$ cat src/rtl/microwave_power_ctrl.sv
`default_nettype none
// ============================================================================
//  Module      : microwave_power_ctrl
//  Description : Microwave oven controller. Takes keypad time entry and a
//                power level, counts down mm:ss in BCD and drives the
//                magnetron with a per-window duty cycle. Handles pause/resume,
//                the door interlock and a completion flag.
//                Optional feature macro: MW_QUICK_START_EN (start at 0:00
//                loads 0:30 and begins cooking).
//  Revision    : 1.0 - initial release
// ============================================================================
module microwave_power_ctrl #(
  parameter int MIN_DIGITS    = 1,
  parameter int TICKS_PER_SEC = 50_000_000,
  parameter int DUTY_WINDOW   = 10
) (
  input  logic                    clk,
  input  logic                    reset,
  input  logic                    startn,
  input  logic                    stopn,
  input  logic                    clearn,
  input  logic                    door_closed,
  input  logic [9:0]              keypad,
  input  logic                    power_key,
  output logic [3:0]              sec_ones,
  output logic [3:0]              sec_tens,
  output logic [4*MIN_DIGITS-1:0] minutes,
  output logic [3:0]              power_level,
  output logic                    mag_on,
  output logic                    running,
  output logic                    done
);

  localparam int C_PW = (TICKS_PER_SEC > 1) ? $clog2(TICKS_PER_SEC) : 1;
  localparam int C_WW = (DUTY_WINDOW > 1) ? $clog2(DUTY_WINDOW) : 1;
  localparam int C_MW = 4 * MIN_DIGITS;

  localparam logic [C_PW-1:0] c_TICK_LAST = C_PW'(TICKS_PER_SEC - 1);
  localparam logic [C_WW-1:0] c_WIN_LAST  = C_WW'(DUTY_WINDOW - 1);
  localparam logic [3:0]      c_PWR_MAX   = 4'(DUTY_WINDOW);

  typedef enum logic [1:0] {
    S_IDLE   = 2'd0,
    S_COOK   = 2'd1,
    S_PAUSED = 2'd2,
    S_DONE   = 2'd3
  } state_t;

  state_t            state_q, state_d;
  logic [3:0]        sec_ones_q, sec_ones_d;
  logic [3:0]        sec_tens_q, sec_tens_d;
  logic [C_MW-1:0]   minutes_q, minutes_d;
  logic [3:0]        power_q, power_d;
  logic              arm_q, arm_d;
  logic [C_PW-1:0]   presc_q, presc_d;
  logic [C_WW-1:0]   window_q, window_d;
  logic              mag_q, mag_d;
  logic              startn_prev_q, startn_prev_d;
  logic              stopn_prev_q, stopn_prev_d;
  logic              clearn_prev_q, clearn_prev_d;
  logic              power_key_prev_q, power_key_prev_d;
  logic [9:0]        keypad_prev_q, keypad_prev_d;

  logic              w_start_ev, w_stop_ev, w_clear_ev, w_pk_ev, w_key_ev;
  logic              w_key_single;
  logic [3:0]        w_key_digit;
  logic              w_time_zero;
  logic [3:0]        w_dec_ones, w_dec_tens;
  logic [C_MW-1:0]   w_dec_min;
  logic              w_dec_zero;
  logic              w_borrow;
  logic [C_MW-1:0]   w_shift_min;

  // Edge events: each fires only on the first active cycle of an input.
  always_comb begin
    w_start_ev   = startn_prev_q & ~startn;
    w_stop_ev    = stopn_prev_q & ~stopn;
    w_clear_ev   = clearn_prev_q & ~clearn;
    w_pk_ev      = ~power_key_prev_q & power_key;
    w_key_single = (keypad != 10'd0) && ((keypad & (keypad - 10'd1)) == 10'd0);
    w_key_ev     = (keypad_prev_q == 10'd0) && w_key_single;
    w_key_digit  = 4'd0;
    for (int i = 0; i < 10; i++) begin
      if (keypad[i]) w_key_digit = 4'(i);
    end
  end

  // One-second BCD decrement with borrow chain, plus the keypad shift-in value.
  always_comb begin
    w_dec_ones = sec_ones_q - 4'd1;
    w_dec_tens = sec_tens_q;
    w_dec_min  = minutes_q;
    w_borrow   = 1'b0;
    if (sec_ones_q == 4'd0) begin
      w_dec_ones = 4'd9;
      if (sec_tens_q != 4'd0) begin
        w_dec_tens = sec_tens_q - 4'd1;
      end else begin
        w_dec_tens = 4'd5;
        w_borrow   = 1'b1;
      end
    end
    for (int i = 0; i < MIN_DIGITS; i++) begin
      if (w_borrow) begin
        if (minutes_q[4*i +: 4] != 4'd0) begin
          w_dec_min[4*i +: 4] = minutes_q[4*i +: 4] - 4'd1;
          w_borrow            = 1'b0;
        end else begin
          w_dec_min[4*i +: 4] = 4'd9;
        end
      end
    end
    w_dec_zero  = (w_dec_ones == 4'd0) && (w_dec_tens == 4'd0) && (w_dec_min == '0);
    w_time_zero = (sec_ones_q == 4'd0) && (sec_tens_q == 4'd0) && (minutes_q == '0);

    // Top minute digit falls off; old sec_tens enters the lowest minute digit.
    w_shift_min = minutes_q;
    for (int i = 1; i < MIN_DIGITS; i++) begin
      w_shift_min[4*i +: 4] = minutes_q[4*(i-1) +: 4];
    end
    w_shift_min[3:0] = sec_tens_q;
  end

  // Next-state, time, power and counter logic in event-priority order.
  always_comb begin
    state_d          = state_q;
    sec_ones_d       = sec_ones_q;
    sec_tens_d       = sec_tens_q;
    minutes_d        = minutes_q;
    power_d          = power_q;
    arm_d            = arm_q;
    presc_d          = presc_q;
    window_d         = window_q;
    startn_prev_d    = startn;
    stopn_prev_d     = stopn;
    clearn_prev_d    = clearn;
    power_key_prev_d = power_key;
    keypad_prev_d    = keypad;

    if (w_clear_ev) begin
      state_d    = S_IDLE;
      sec_ones_d = 4'd0;
      sec_tens_d = 4'd0;
      minutes_d  = '0;
      power_d    = c_PWR_MAX;
      arm_d      = 1'b0;
      presc_d    = '0;
      window_d   = '0;
    end else begin
      case (state_q)
        S_IDLE: begin
          if (w_start_ev) begin
            // A cook always begins with power entry disarmed.
            if (!w_time_zero && door_closed) begin
              state_d  = S_COOK;
              presc_d  = '0;
              window_d = '0;
              arm_d    = 1'b0;
            end
`ifdef MW_QUICK_START_EN
            else if (w_time_zero && door_closed) begin
              state_d    = S_COOK;
              sec_ones_d = 4'd0;
              sec_tens_d = 4'd3;
              presc_d    = '0;
              window_d   = '0;
              arm_d      = 1'b0;
            end
`endif
          end else begin
            if (w_key_ev) begin
              if (arm_q) begin
                power_d = (w_key_digit == 4'd0) ? c_PWR_MAX : w_key_digit;
                arm_d   = 1'b0;
              end else begin
                sec_ones_d = w_key_digit;
                sec_tens_d = sec_ones_q;
                minutes_d  = w_shift_min;
              end
            end
            if (w_pk_ev) arm_d = 1'b1;
          end
        end
        S_COOK: begin
          // Stop or door open freezes the partial second exactly where it is.
          if (w_stop_ev || !door_closed) begin
            state_d = S_PAUSED;
          end else if (presc_q == c_TICK_LAST) begin
            presc_d    = '0;
            window_d   = (window_q == c_WIN_LAST) ? '0 : window_q + 1'b1;
            sec_ones_d = w_dec_ones;
            sec_tens_d = w_dec_tens;
            minutes_d  = w_dec_min;
            if (w_dec_zero) state_d = S_DONE;
          end else begin
            presc_d = presc_q + 1'b1;
          end
        end
        S_PAUSED: begin
          if (w_stop_ev) begin
            state_d    = S_IDLE;
            sec_ones_d = 4'd0;
            sec_tens_d = 4'd0;
            minutes_d  = '0;
          end else if (w_start_ev && door_closed) begin
            state_d = S_COOK;
          end
        end
        S_DONE: begin
          if (!door_closed) begin
            state_d = S_IDLE;
          end else if (w_key_ev) begin
            state_d    = S_IDLE;
            sec_ones_d = w_key_digit;
            sec_tens_d = 4'd0;
            minutes_d  = '0;
          end
        end
        default: state_d = S_IDLE;
      endcase
    end

    // Drive is computed from the post-edge state so it tracks running exactly.
    mag_d = (state_d == S_COOK) && (8'(window_d) < 8'(power_d));
  end

  // State and datapath registers with synchronous reset.
  always_ff @(posedge clk) begin
    if (reset) begin
      state_q          <= S_IDLE;
      sec_ones_q       <= 4'd0;
      sec_tens_q       <= 4'd0;
      minutes_q        <= '0;
      power_q          <= c_PWR_MAX;
      arm_q            <= 1'b0;
      presc_q          <= '0;
      window_q         <= '0;
      mag_q            <= 1'b0;
      startn_prev_q    <= 1'b1;
      stopn_prev_q     <= 1'b1;
      clearn_prev_q    <= 1'b1;
      power_key_prev_q <= 1'b0;
      keypad_prev_q    <= 10'd0;
    end else begin
      state_q          <= state_d;
      sec_ones_q       <= sec_ones_d;
      sec_tens_q       <= sec_tens_d;
      minutes_q        <= minutes_d;
      power_q          <= power_d;
      arm_q            <= arm_d;
      presc_q          <= presc_d;
      window_q         <= window_d;
      mag_q            <= mag_d;
      startn_prev_q    <= startn_prev_d;
      stopn_prev_q     <= stopn_prev_d;
      clearn_prev_q    <= clearn_prev_d;
      power_key_prev_q <= power_key_prev_d;
      keypad_prev_q    <= keypad_prev_d;
    end
  end

  // The door gate is combinational so the magnetron drops in the same cycle.
  always_comb begin
    sec_ones    = sec_ones_q;
    sec_tens    = sec_tens_q;
    minutes     = minutes_q;
    power_level = power_q;
    mag_on      = mag_q & door_closed;
    running     = (state_q == S_COOK);
    done        = (state_q == S_DONE);
  end

endmodule
`default_nettype wire

$ cat config.mk
export PLATFORM = ihp-sg13g2
export DESIGN_NAME = microwave_power_ctrl
export DESIGN_NICKNAME = d
export VERILOG_FILES = /design/src/rtl/microwave_power_ctrl.sv
export SDC_FILE = /design/constraint.sdc
export NUM_CORES = 1
export LEC_CHECK = 0
export BUFFER_PORTS_ARGS = -buffer_cell sg13g2_buf_2
export CAP_MARGIN = 20
export CORE_ASPECT_RATIO = 2
export CORE_MARGIN = 20
export CORE_UTILIZATION = 50
export CTS_BUF_LIST = sg13g2_buf_8 sg13g2_buf_16
export DETAILED_ROUTE_END_ITERATION = 12
export GPL_TIMING_DRIVEN = 1
export HOLD_SLACK_MARGIN = 0.03
export PLACE_DENSITY = 0.78
export RECOVER_POWER = 50
export SYNTH_ARGS = -nofsm -noshare
export SYNTH_HDL_FRONTEND = slang
export SYNTH_SLANG_ARGS = --single-unit
$ cat constraint.sdc
create_clock -name clk -period 2.65 [get_ports clk]
set_input_delay 0.265 -clock clk [delete_from_list [all_inputs] [get_ports clk]]
set_output_delay 0.265 -clock clk [all_outputs]
set_load 0.01 [all_outputs]
==> flow_summary.ini, run 1 <==
[run_status]
outcome = finished with violations
violations = fanout limit

[sta]
skew_ns = 0.00977
max_freq_ghz = 0.450
timing.slew.headroom = 0.830
min_period_ns = 2.22
setup_ws_ns = 0.429
drv_fanout = 1
worst_pin_slew_ns = 0.427
hold_violations = 0
tns_ns = 0
finalSetupViolCount = 0
post-route-period-util = 0.838
maxSlewViolCount = 0
rsz0062_at_grt = no

[grt]
grt_pass1_vias = 3210
grt_pass1_wl_mm = 20.5
grt_overflow = 0
grt_antenna_before_repair = 0
grt_max_degree = 17
grtUsageTotal = 0.0750

[cts]
cts_resized = 0
cts_tree = built
cts.htree.levels = 4
cts_inserted_buffers = 17
cts_buffer_depth = 2
clk_pin_slew_ns = 0.03
cts-hold-fix-buffers = 0
cts_num_sinks = 64
root_buffer = buf_8
cts_setup_buffers = 0
clock_latency_ns = 0.30

[yosys]
synth_compound_area_frac = 0.135
synth.most_common_cell = nor2_1
yosys.area_share.simple = 0.289
ys_seq_elements = 64
netlist_area_sq_um = 6790
synth_xor_area_frac = 0.0449
yosysTopAreaCellShare = 0.462
synth_cell_types = 33
synthFlopType = dfrbpq_1
ys.warnings.count = 1
synthCells = 454
avgSynthCellArea_sq_um = 15.0
yosysSeqAreaShare = 0.462
synth_area_leaders = dfrbpq_1 46%, nor2_1 7.9%, o21ai_1 4.3%, a21oi_1 4.0%, nand2_1 3.2%
yosys.area.top_type = dfrbpq_1
synth_top_cells_by_count = 74 x nor2_1, 64 x dfrbpq_1, 32 x o21ai_1
synth_mux_area_frac = 0.00855
synth_comb_area_leader = simple AND/OR/NAND/NOR gates

[worst_setup_path]
arrival_ns = 2.37
path_delay_family = simple AND/OR/NAND/NOR gates
start_kind = flip-flop
crit_type = reg -> reg
crit_chain = nand4_1, nor4_1, nand4_1, nor4_1, o21ai_1, a22oi_1, nand2b_1, nand3_1, a221oi_1
crit_buf_inv = 0
rrSetupSlack_ns = 0.43
cpMaxStageDelayCell = nor4_1
slowest_delay_ns = 0.38
path_max_fanout = 5
required_ns = 2.80
crit_path_end_kind = flip-flop

[layout]
seqCellArea_sq_um = 3140
drive_gt1_frac = 0.0662
utilization = 0.623
final_nets = 578
multiInputGateArea_sq_um = 3230
stdcell_area_sq_um = 8110
num-fill-cells = 704
area_growth_pct = 19.5
antenna_cells = 0

[routing]
wl_mm = 13.2
wl_per_cell_microns = 23.5
first_pass_iters = 4
vias = 3410
ant_nets = 0
drtIter0Drc = 333
drcViolationCount = 0
viasPerCell = 6.10

[die]
core-area_sq_um = 13000
fp-row-count = 42
io_pins = 36
die_area_sq_um = 25100
die_h_microns = 205
die-width_microns = 122
start_util = 0.521
taps = 0

[power]
leakagePower_uw = 0.349
power_frac_comb = 0.027
cellInternalPower_uw = 2240
switching_share = 0.147
ir_drop_mv = 5.28
power.switching_uw = 384
p_seq_frac = 0.502
clkPwrFrac = 0.471
p_per_area_nw_per_um2 = 323

[place]
dp_hpwl_mm = 10.6
io_buffers = 35
pre_cts_slack_ns = 0.510
gp_congestion = 0.514
placed_area_sq_um = 7410

[flow_run]
cap_violations = 0

[min_path]
worst_hold_path_type = in -> reg
==> flip-flops by register name, summed over array words and instances (netlist names) <==
signal,cells
minutes,4
keypad_prev_q,10
sec_tens,4
state_q,2
stopn_prev_q,1
power_level,4
mag_q,1
power_key_prev_q,1
startn_prev_q,1
clearn_prev_q,1
window_q,4
arm_q,1
presc_q,26
sec_ones,4
==> routing by layer <==
layer   up-vias  routed length [microns]  track usage
Metal5        -                        0            0
Metal3      151                     3970       0.0802
Metal4        0                     1110      0.00625
Metal2     1512                     8070        0.237
Metal1     1747                        -            -
==> power by group through the flow <==
stage          registers (uW)  logic, uW  clock network (uW)
2_1_floorplan            1320       47.9                   0
3_3_place_gp             1320       66.6                   0
3_5_place_dp             1320       68.1                   0
4_1_cts                  1310       68.5                1250
5_1_grt                  1310       79.8                1300
6_report                 1310       70.6                1240
==> final timing paths <==
path               startpoint                to  cells after the start
setup / recovery  presc_q[17]             mag_q                      9
hold / removal      power_key  power_key_prev_q                      2
setup reg to reg  presc_q[17]             mag_q                      9
hold reg to reg   presc_q[18]       presc_q[18]                      2
==> metrics by stage <==
step	std cells	hold WS [ns]	total power (uW)
4_1_cts	559	0.116	2640
6_report	559	0.137	2620
3_3_place_gp	542	0.296	1390
2_1_floorplan	517	0.272	1370
5_1_grt	559	0.115	2690
3_5_place_dp	542	0.292	1390
==> cells in the final DEF (no fill, tap or decap), types with 10 or more instances in the layout <==
| master | count |
|---|---|
| nand2b_1 | 15 |
| a21oi_1 | 30 |
| buf_16 | 16 |
| nor4_1 | 10 |
| nor2_1 | 74 |
| a22oi_1 | 15 |
| nand3_1 | 10 |
| inv_1 | 23 |
| buf_1 | 36 |
| and2_1 | 11 |
| nor2b_1 | 16 |
| tiehi | 64 |
| dfrbpq_1 | 64 |
| nand2_1 | 30 |
| nor3_1 | 21 |
| or2_1 | 13 |
| buf_2 | 16 |
| xor2_1 | 13 |
| nand4_1 | 11 |
| o21ai_1 | 32 |
==> cell type report <==
type / count / share of cell area
tie cells: 64 / 0.0573
multi-input cells: 339 / 0.398
flip-flops and latches: 64 / 0.386
repair buffers: 52 / 0.0501
inverters: 23 / 0.0154
clock buffers: 17 / 0.0924
==> kinds of logic (layout without fill, tap and decap cells) <==
group	Yosys count	count (layout)
DFF	64	64
and+or+nand+nor	224	224
AOI/OAI and AO/OA	91	91
xor gates and xnor gates	21	21
muxes	3	3
other	1	64
buffers and inverters	50	92
Note: power is estimated with default switching activity, not from simulation.
==> inputs of run 2 (changes only) <==
Settings changed: ABC_AREA from default to 1.
Clock period 2.65 ns to 2.2 ns, I/O delays scaled along.
==> flow_summary.ini, run 2 <==
[grt]
grt-busiest-layer = Metal2
grt_pass1_vias = 3174
grt_antenna_before_repair = 0
grt.metal4_usage = 0.00372
grt_overflow = 0
grtUsagemetal3 = 0.0821
grt_pass1_wl_mm = 19.6
metal2_usage = 0.219
grtUsageTotal = 0.0727
grt_max_degree = 17

[yosys]
ys_seq_elements = 64
synthCells = 475
yosys.area.top_type = dfrbpq_1
ys.warnings.count = 1
yosysTopAreaCellShare = 0.472
yosysSeqAreaShare = 0.472
netlist_area_sq_um = 6640
synthFlopType = dfrbpq_1
synth_top_cells_by_count = 69 x nor2_1, 64 x dfrbpq_1, 64 x nand2_1
synth_area_leaders = dfrbpq_1 47%, nor2_1 7.5%, nand2_1 7.0%, inv_1 4.8%, a21oi_1 4.8%
synth.most_common_cell = nor2_1
avgSynthCellArea_sq_um = 14.0
synth_cell_types = 33

[sta]
tns_ns = 0
drv_fanout = 1
finalSetupViolCount = 0
setup_ws_ns = 0.254
hold_ws_ns = 0.104
hold_violations = 0
rsz0062_at_grt = no
worst_pin_slew_ns = 0.313
post-route-period-util = 0.885
max_freq_ghz = 0.514
skew_ns = 0.00941
timing.slew.headroom = 0.875
maxSlewViolCount = 0
min_period_ns = 1.95

[cts]
cts.htree.levels = 4
cts_setup_buffers = 0
cts_buffer_depth = 2
clk_pin_slew_ns = 0.03
cts_tree = built
cts_inserted_buffers = 17
clock_latency_ns = 0.30
cts-hold-fix-buffers = 0
root_buffer = buf_8
cts_num_sinks = 64
cts_resized = 0

[flow_run]
cap_violations = 0

[worst_setup_path]
path_max_fanout = 6
slowest_delay_ns = 0.18
arrival_ns = 2.11
rrSetupSlack_ns = 0.25
crit_buf_inv = 2
crit_path_end_kind = flip-flop
crit_type = reg -> reg
path_delay_family = simple AND/OR/NAND/NOR gates
crit_chain = nor2_2, nand3_1, nor3_2, nand3_1, nor3_2, nand3_1, nand2_2, nand2_2, nand2_2, buf_1, buf_1, nor2b_1, and2_1, nor3_1
required_ns = 2.36
start_kind = flip-flop
cpMaxStageDelayCell = dfrbpq_1

[routing]
wl_per_cell_microns = 20.6
drcViolationCount = 0
ant_nets = 0
vias = 3377
first_pass_iters = 4
drtIter0Drc = 221
wl_mm = 12.3
viasPerCell = 5.69

[place]
dp_hpwl_mm = 9.91
io_buffers = 35
pre_cts_slack_ns = 0.206
gp_congestion = 0.459

[run_status]
violations = fanout limit
outcome = finished with violations

[power]
p_per_area_nw_per_um2 = 391
ir_drop_mv = 5.09
leakagePower_uw = 0.339

[layout]
utilization = 0.629
antenna_cells = 0
drive_gt1_frac = 0.0993
area_growth_pct = 22.0
layout_commonest_cell = nor2_1
largest_reg_flops = 26
num-fill-cells = 687
layout_common_cells = 69 x nor2_1, 64 x nand2_1, 64 x dfrbpq_1, 64 x tiehi, 59 x inv_1
largest_register = presc_q
final_nets = 613
reg_top3 = presc_q (26), keypad_prev_q (10)

[die]
taps = 0
start_util = 0.516
core-area_sq_um = 12900
fp-row-count = 42
die-width_microns = 122
io_pins = 36
die_h_microns = 203
die_area_sq_um = 24700

[min_path]
worst_hold_path_type = in -> reg
==> run 2: tightest hold or removal path: stages <==
cell,delay (ns)
buf_2,0.06
inv_1,0.04
nor2_1,0.03
==> run 2: path summary, 6_finish.rpt <==
| path | startpoint | to | depth (start not counted) |
|---|---|---|---|
| hold reg to reg | presc_q[22] | presc_q[22] | 2 |
| hold / removal | keypad[3] | keypad_prev_q[3] | 3 |
| setup / recovery | sec_ones[0] | presc_q[3] | 14 |
| setup reg to reg | sec_ones[0] | presc_q[3] | 14 |
==> run 2: through the flow <==
stage	instances	total power [uW]	cell area, sq um
after global placement	577	1680	7390
after detailed placement	577	1680	7390
after global routing	594	3240	8100
final	594	3170	8100
after CTS	594	3190	8140
after floorplan	538	1650	7100
==> run 2: power breakdown <==
part	switching, uW	internal [uW]	total [uW]
combinational	62.7	24.5	87.2
sequential	2.43	1580	1580
clock	411	1090	1500
total	476	2690	3170
==> run 2: layer usage <==
layer | vias up | routed length (microns)
Metal5 | - | 9
Metal1 | 1785 | -
Metal3 | 128 | 3810
Metal2 | 1462 | 7640
Metal4 | 2 | 797
==> run 2: cells by family after synthesis <==
| group | after synthesis | synth area share |
|---|---|---|
| AND/OR/NAND/NOR | 246 | 0.319 |
| AO/OA/AOI/OAI | 78 | 0.115 |
| flip-flops | 64 | 0.472 |
| buffers and inverters | 80 | 0.0803 |
| XOR/XNOR | 6 | 0.0131 |
| other | 1 | 0.00109 |
==> run 2: area by class of cell <==
cell class,instances,area (sq um),share of cell area
Clock buffer,17,749,0.0925
Inverter,66,376,0.0463
Multi-Input combinational cell,330,2970,0.366
Sequential cell,64,3140,0.387
Tie cell,64,464,0.0573
Timing Repair Buffer,53,412,0.0508
==> inputs of run 3 (changes only) <==
Settings changed: CORE_UTILIZATION 50 to 59, PLACE_DENSITY 0.78 to 0.89.
==> flow_summary.ini, run 3 (synthesis results as in run 2) <==
[die]
fp-row-count = 38
start_util = 0.618
die_area_sq_um = 21900
taps = 0
io_pins = 36
core-area_sq_um = 10800
die_h_microns = 190
die-width_microns = 115

[grt]
grt_antenna_before_repair = 0
grtUsageTotal = 0.0862
grt_pass1_wl_mm = 20.4
grt_overflow = 0
grt_pass1_vias = 3279
grt_max_degree = 17

[sta]
drv_fanout = 1
min_period_ns = 1.92
max_freq_ghz = 0.522
maxSlewViolCount = 0
timing.slew.headroom = 0.868
worst_pin_slew_ns = 0.332
rsz0062_at_grt = no
skew_ns = 0.00563
finalSetupViolCount = 0
tns_ns = 0
hold_violations = 0
post-route-period-util = 0.871

[layout]
largest_reg_flops = 26
layout_commonest_cell = nor2_1
reg_top3 = presc_q (26), keypad_prev_q (10)
num-fill-cells = 497
layout_common_cells = 69 x nor2_1, 64 x nand2_1, 64 x dfrbpq_1, 64 x tiehi, 59 x inv_1
final_nets = 613
largest_register = presc_q
drive_gt1_frac = 0.0976
area_growth_pct = 22.0
antenna_cells = 0

[worst_setup_path]
path_max_fanout = 8
arrival_ns = 2.07
start_kind = flip-flop
crit_path_end_kind = flip-flop
required_ns = 2.36
crit_type = reg -> reg

[cts]
clk_pin_slew_ns = 0.03
root_buffer = buf_8
cts_resized = 0
cts_tree = built
cts_setup_buffers = 0
cts_inserted_buffers = 17
clock_latency_ns = 0.29
cts-hold-fix-buffers = 0
cts.htree.levels = 4
cts_num_sinks = 64
cts_buffer_depth = 2

[routing]
wl_metal3_mm = 4.08
viasPerCell = 6.03
drcViolationCount = 0
wl_mm = 12.8
wl_metal2_mm = 7.44
wl_per_cell_microns = 21.6
drtIter0Drc = 285
first_pass_iters = 5
route.metal4.wl_mm = 1.33
vias = 3582
ant_nets = 0

[run_status]
outcome = finished with violations
violations = fanout limit

[power]
power.total_uw = 3150
p_per_area_nw_per_um2 = 389
ir_drop_mv = 10.6
leakagePower_uw = 0.212

[min_path]
worst_hold_path_type = in -> reg

[place]
gp_congestion = 0.456
dp_hpwl_mm = 10.1
io_buffers = 35

[flow_run]
cap_violations = 0
[run 3: cell types whose count changed in the layout (fill, tap and decap cells not counted)]
cell / delta
buf_1: +1
buf_2: -1
[run 3: where the power goes]
group / total (uW) / internal, uW / switching [uW]
sequential: 1580 / 1580 / 2.49
combinational: 87.5 / 24.3 / 63.2
clock: 1480 / 1080 / 397
[run 3: cell type report]
class,instances,area (sq um),area share
repair buffers,53,410,0.0506
clock buffers,17,749,0.0925
multi-input cells,330,2970,0.366
tie cells,64,464,0.0573
inverters,66,376,0.0464
flip-flops and latches,64,3140,0.387
[run 3: metal layers]
metal	vias up	GRT usage	part of all wire
Metal1	1786	-	-
Metal2	1610	0.253	0.58
Metal3	186	0.0998	0.32
Metal4	0	0.00782	0.10
Metal5	-	0	0
[run 3: worst max-delay path, cell delays in order, from the launching register on]
cell      delay, ns
dfrbpq_1       0.19
nand2_1        0.08
inv_1          0.07
nand2b_1       0.11
nor3_1         0.13
nand2b_1       0.16
nor2_1         0.18
nor2_1         0.07
nor3_1         0.12
nand2_1        0.19
inv_2          0.09
buf_1          0.18
o21ai_1        0.10
a21oi_1        0.10
[run 3: path summary, 6_finish.rpt]
path,startpoint,endpoint,slack [ns],depth (start not counted)
max,presc_q[21],sec_ones[3],0.28,13
min,startn,startn_prev_q,0.10,3
max reg2reg,presc_q[21],sec_ones[3],0.28,13
min reg2reg,presc_q[22],presc_q[22],0.30,2
[run 3: stage by stage]
step / hold slack, ns / util / setup WS (ns) / cells / instance area, sq um
2_1_floorplan: 0.265 / - / 0.385 / 538 / 7100
5_1_grt: 0.0805 / 0.753 / 0.0581 / 594 / 8100
4_1_cts: 0.0856 / 0.757 / 0.298 / 594 / 8140
3_5_place_dp: 0.294 / 0.687 / 0.184 / 577 / 7390
3_3_place_gp: 0.281 / 0.687 / 0.263 / 577 / 7390
6_report: 0.102 / 0.753 / 0.284 / 594 / 8100
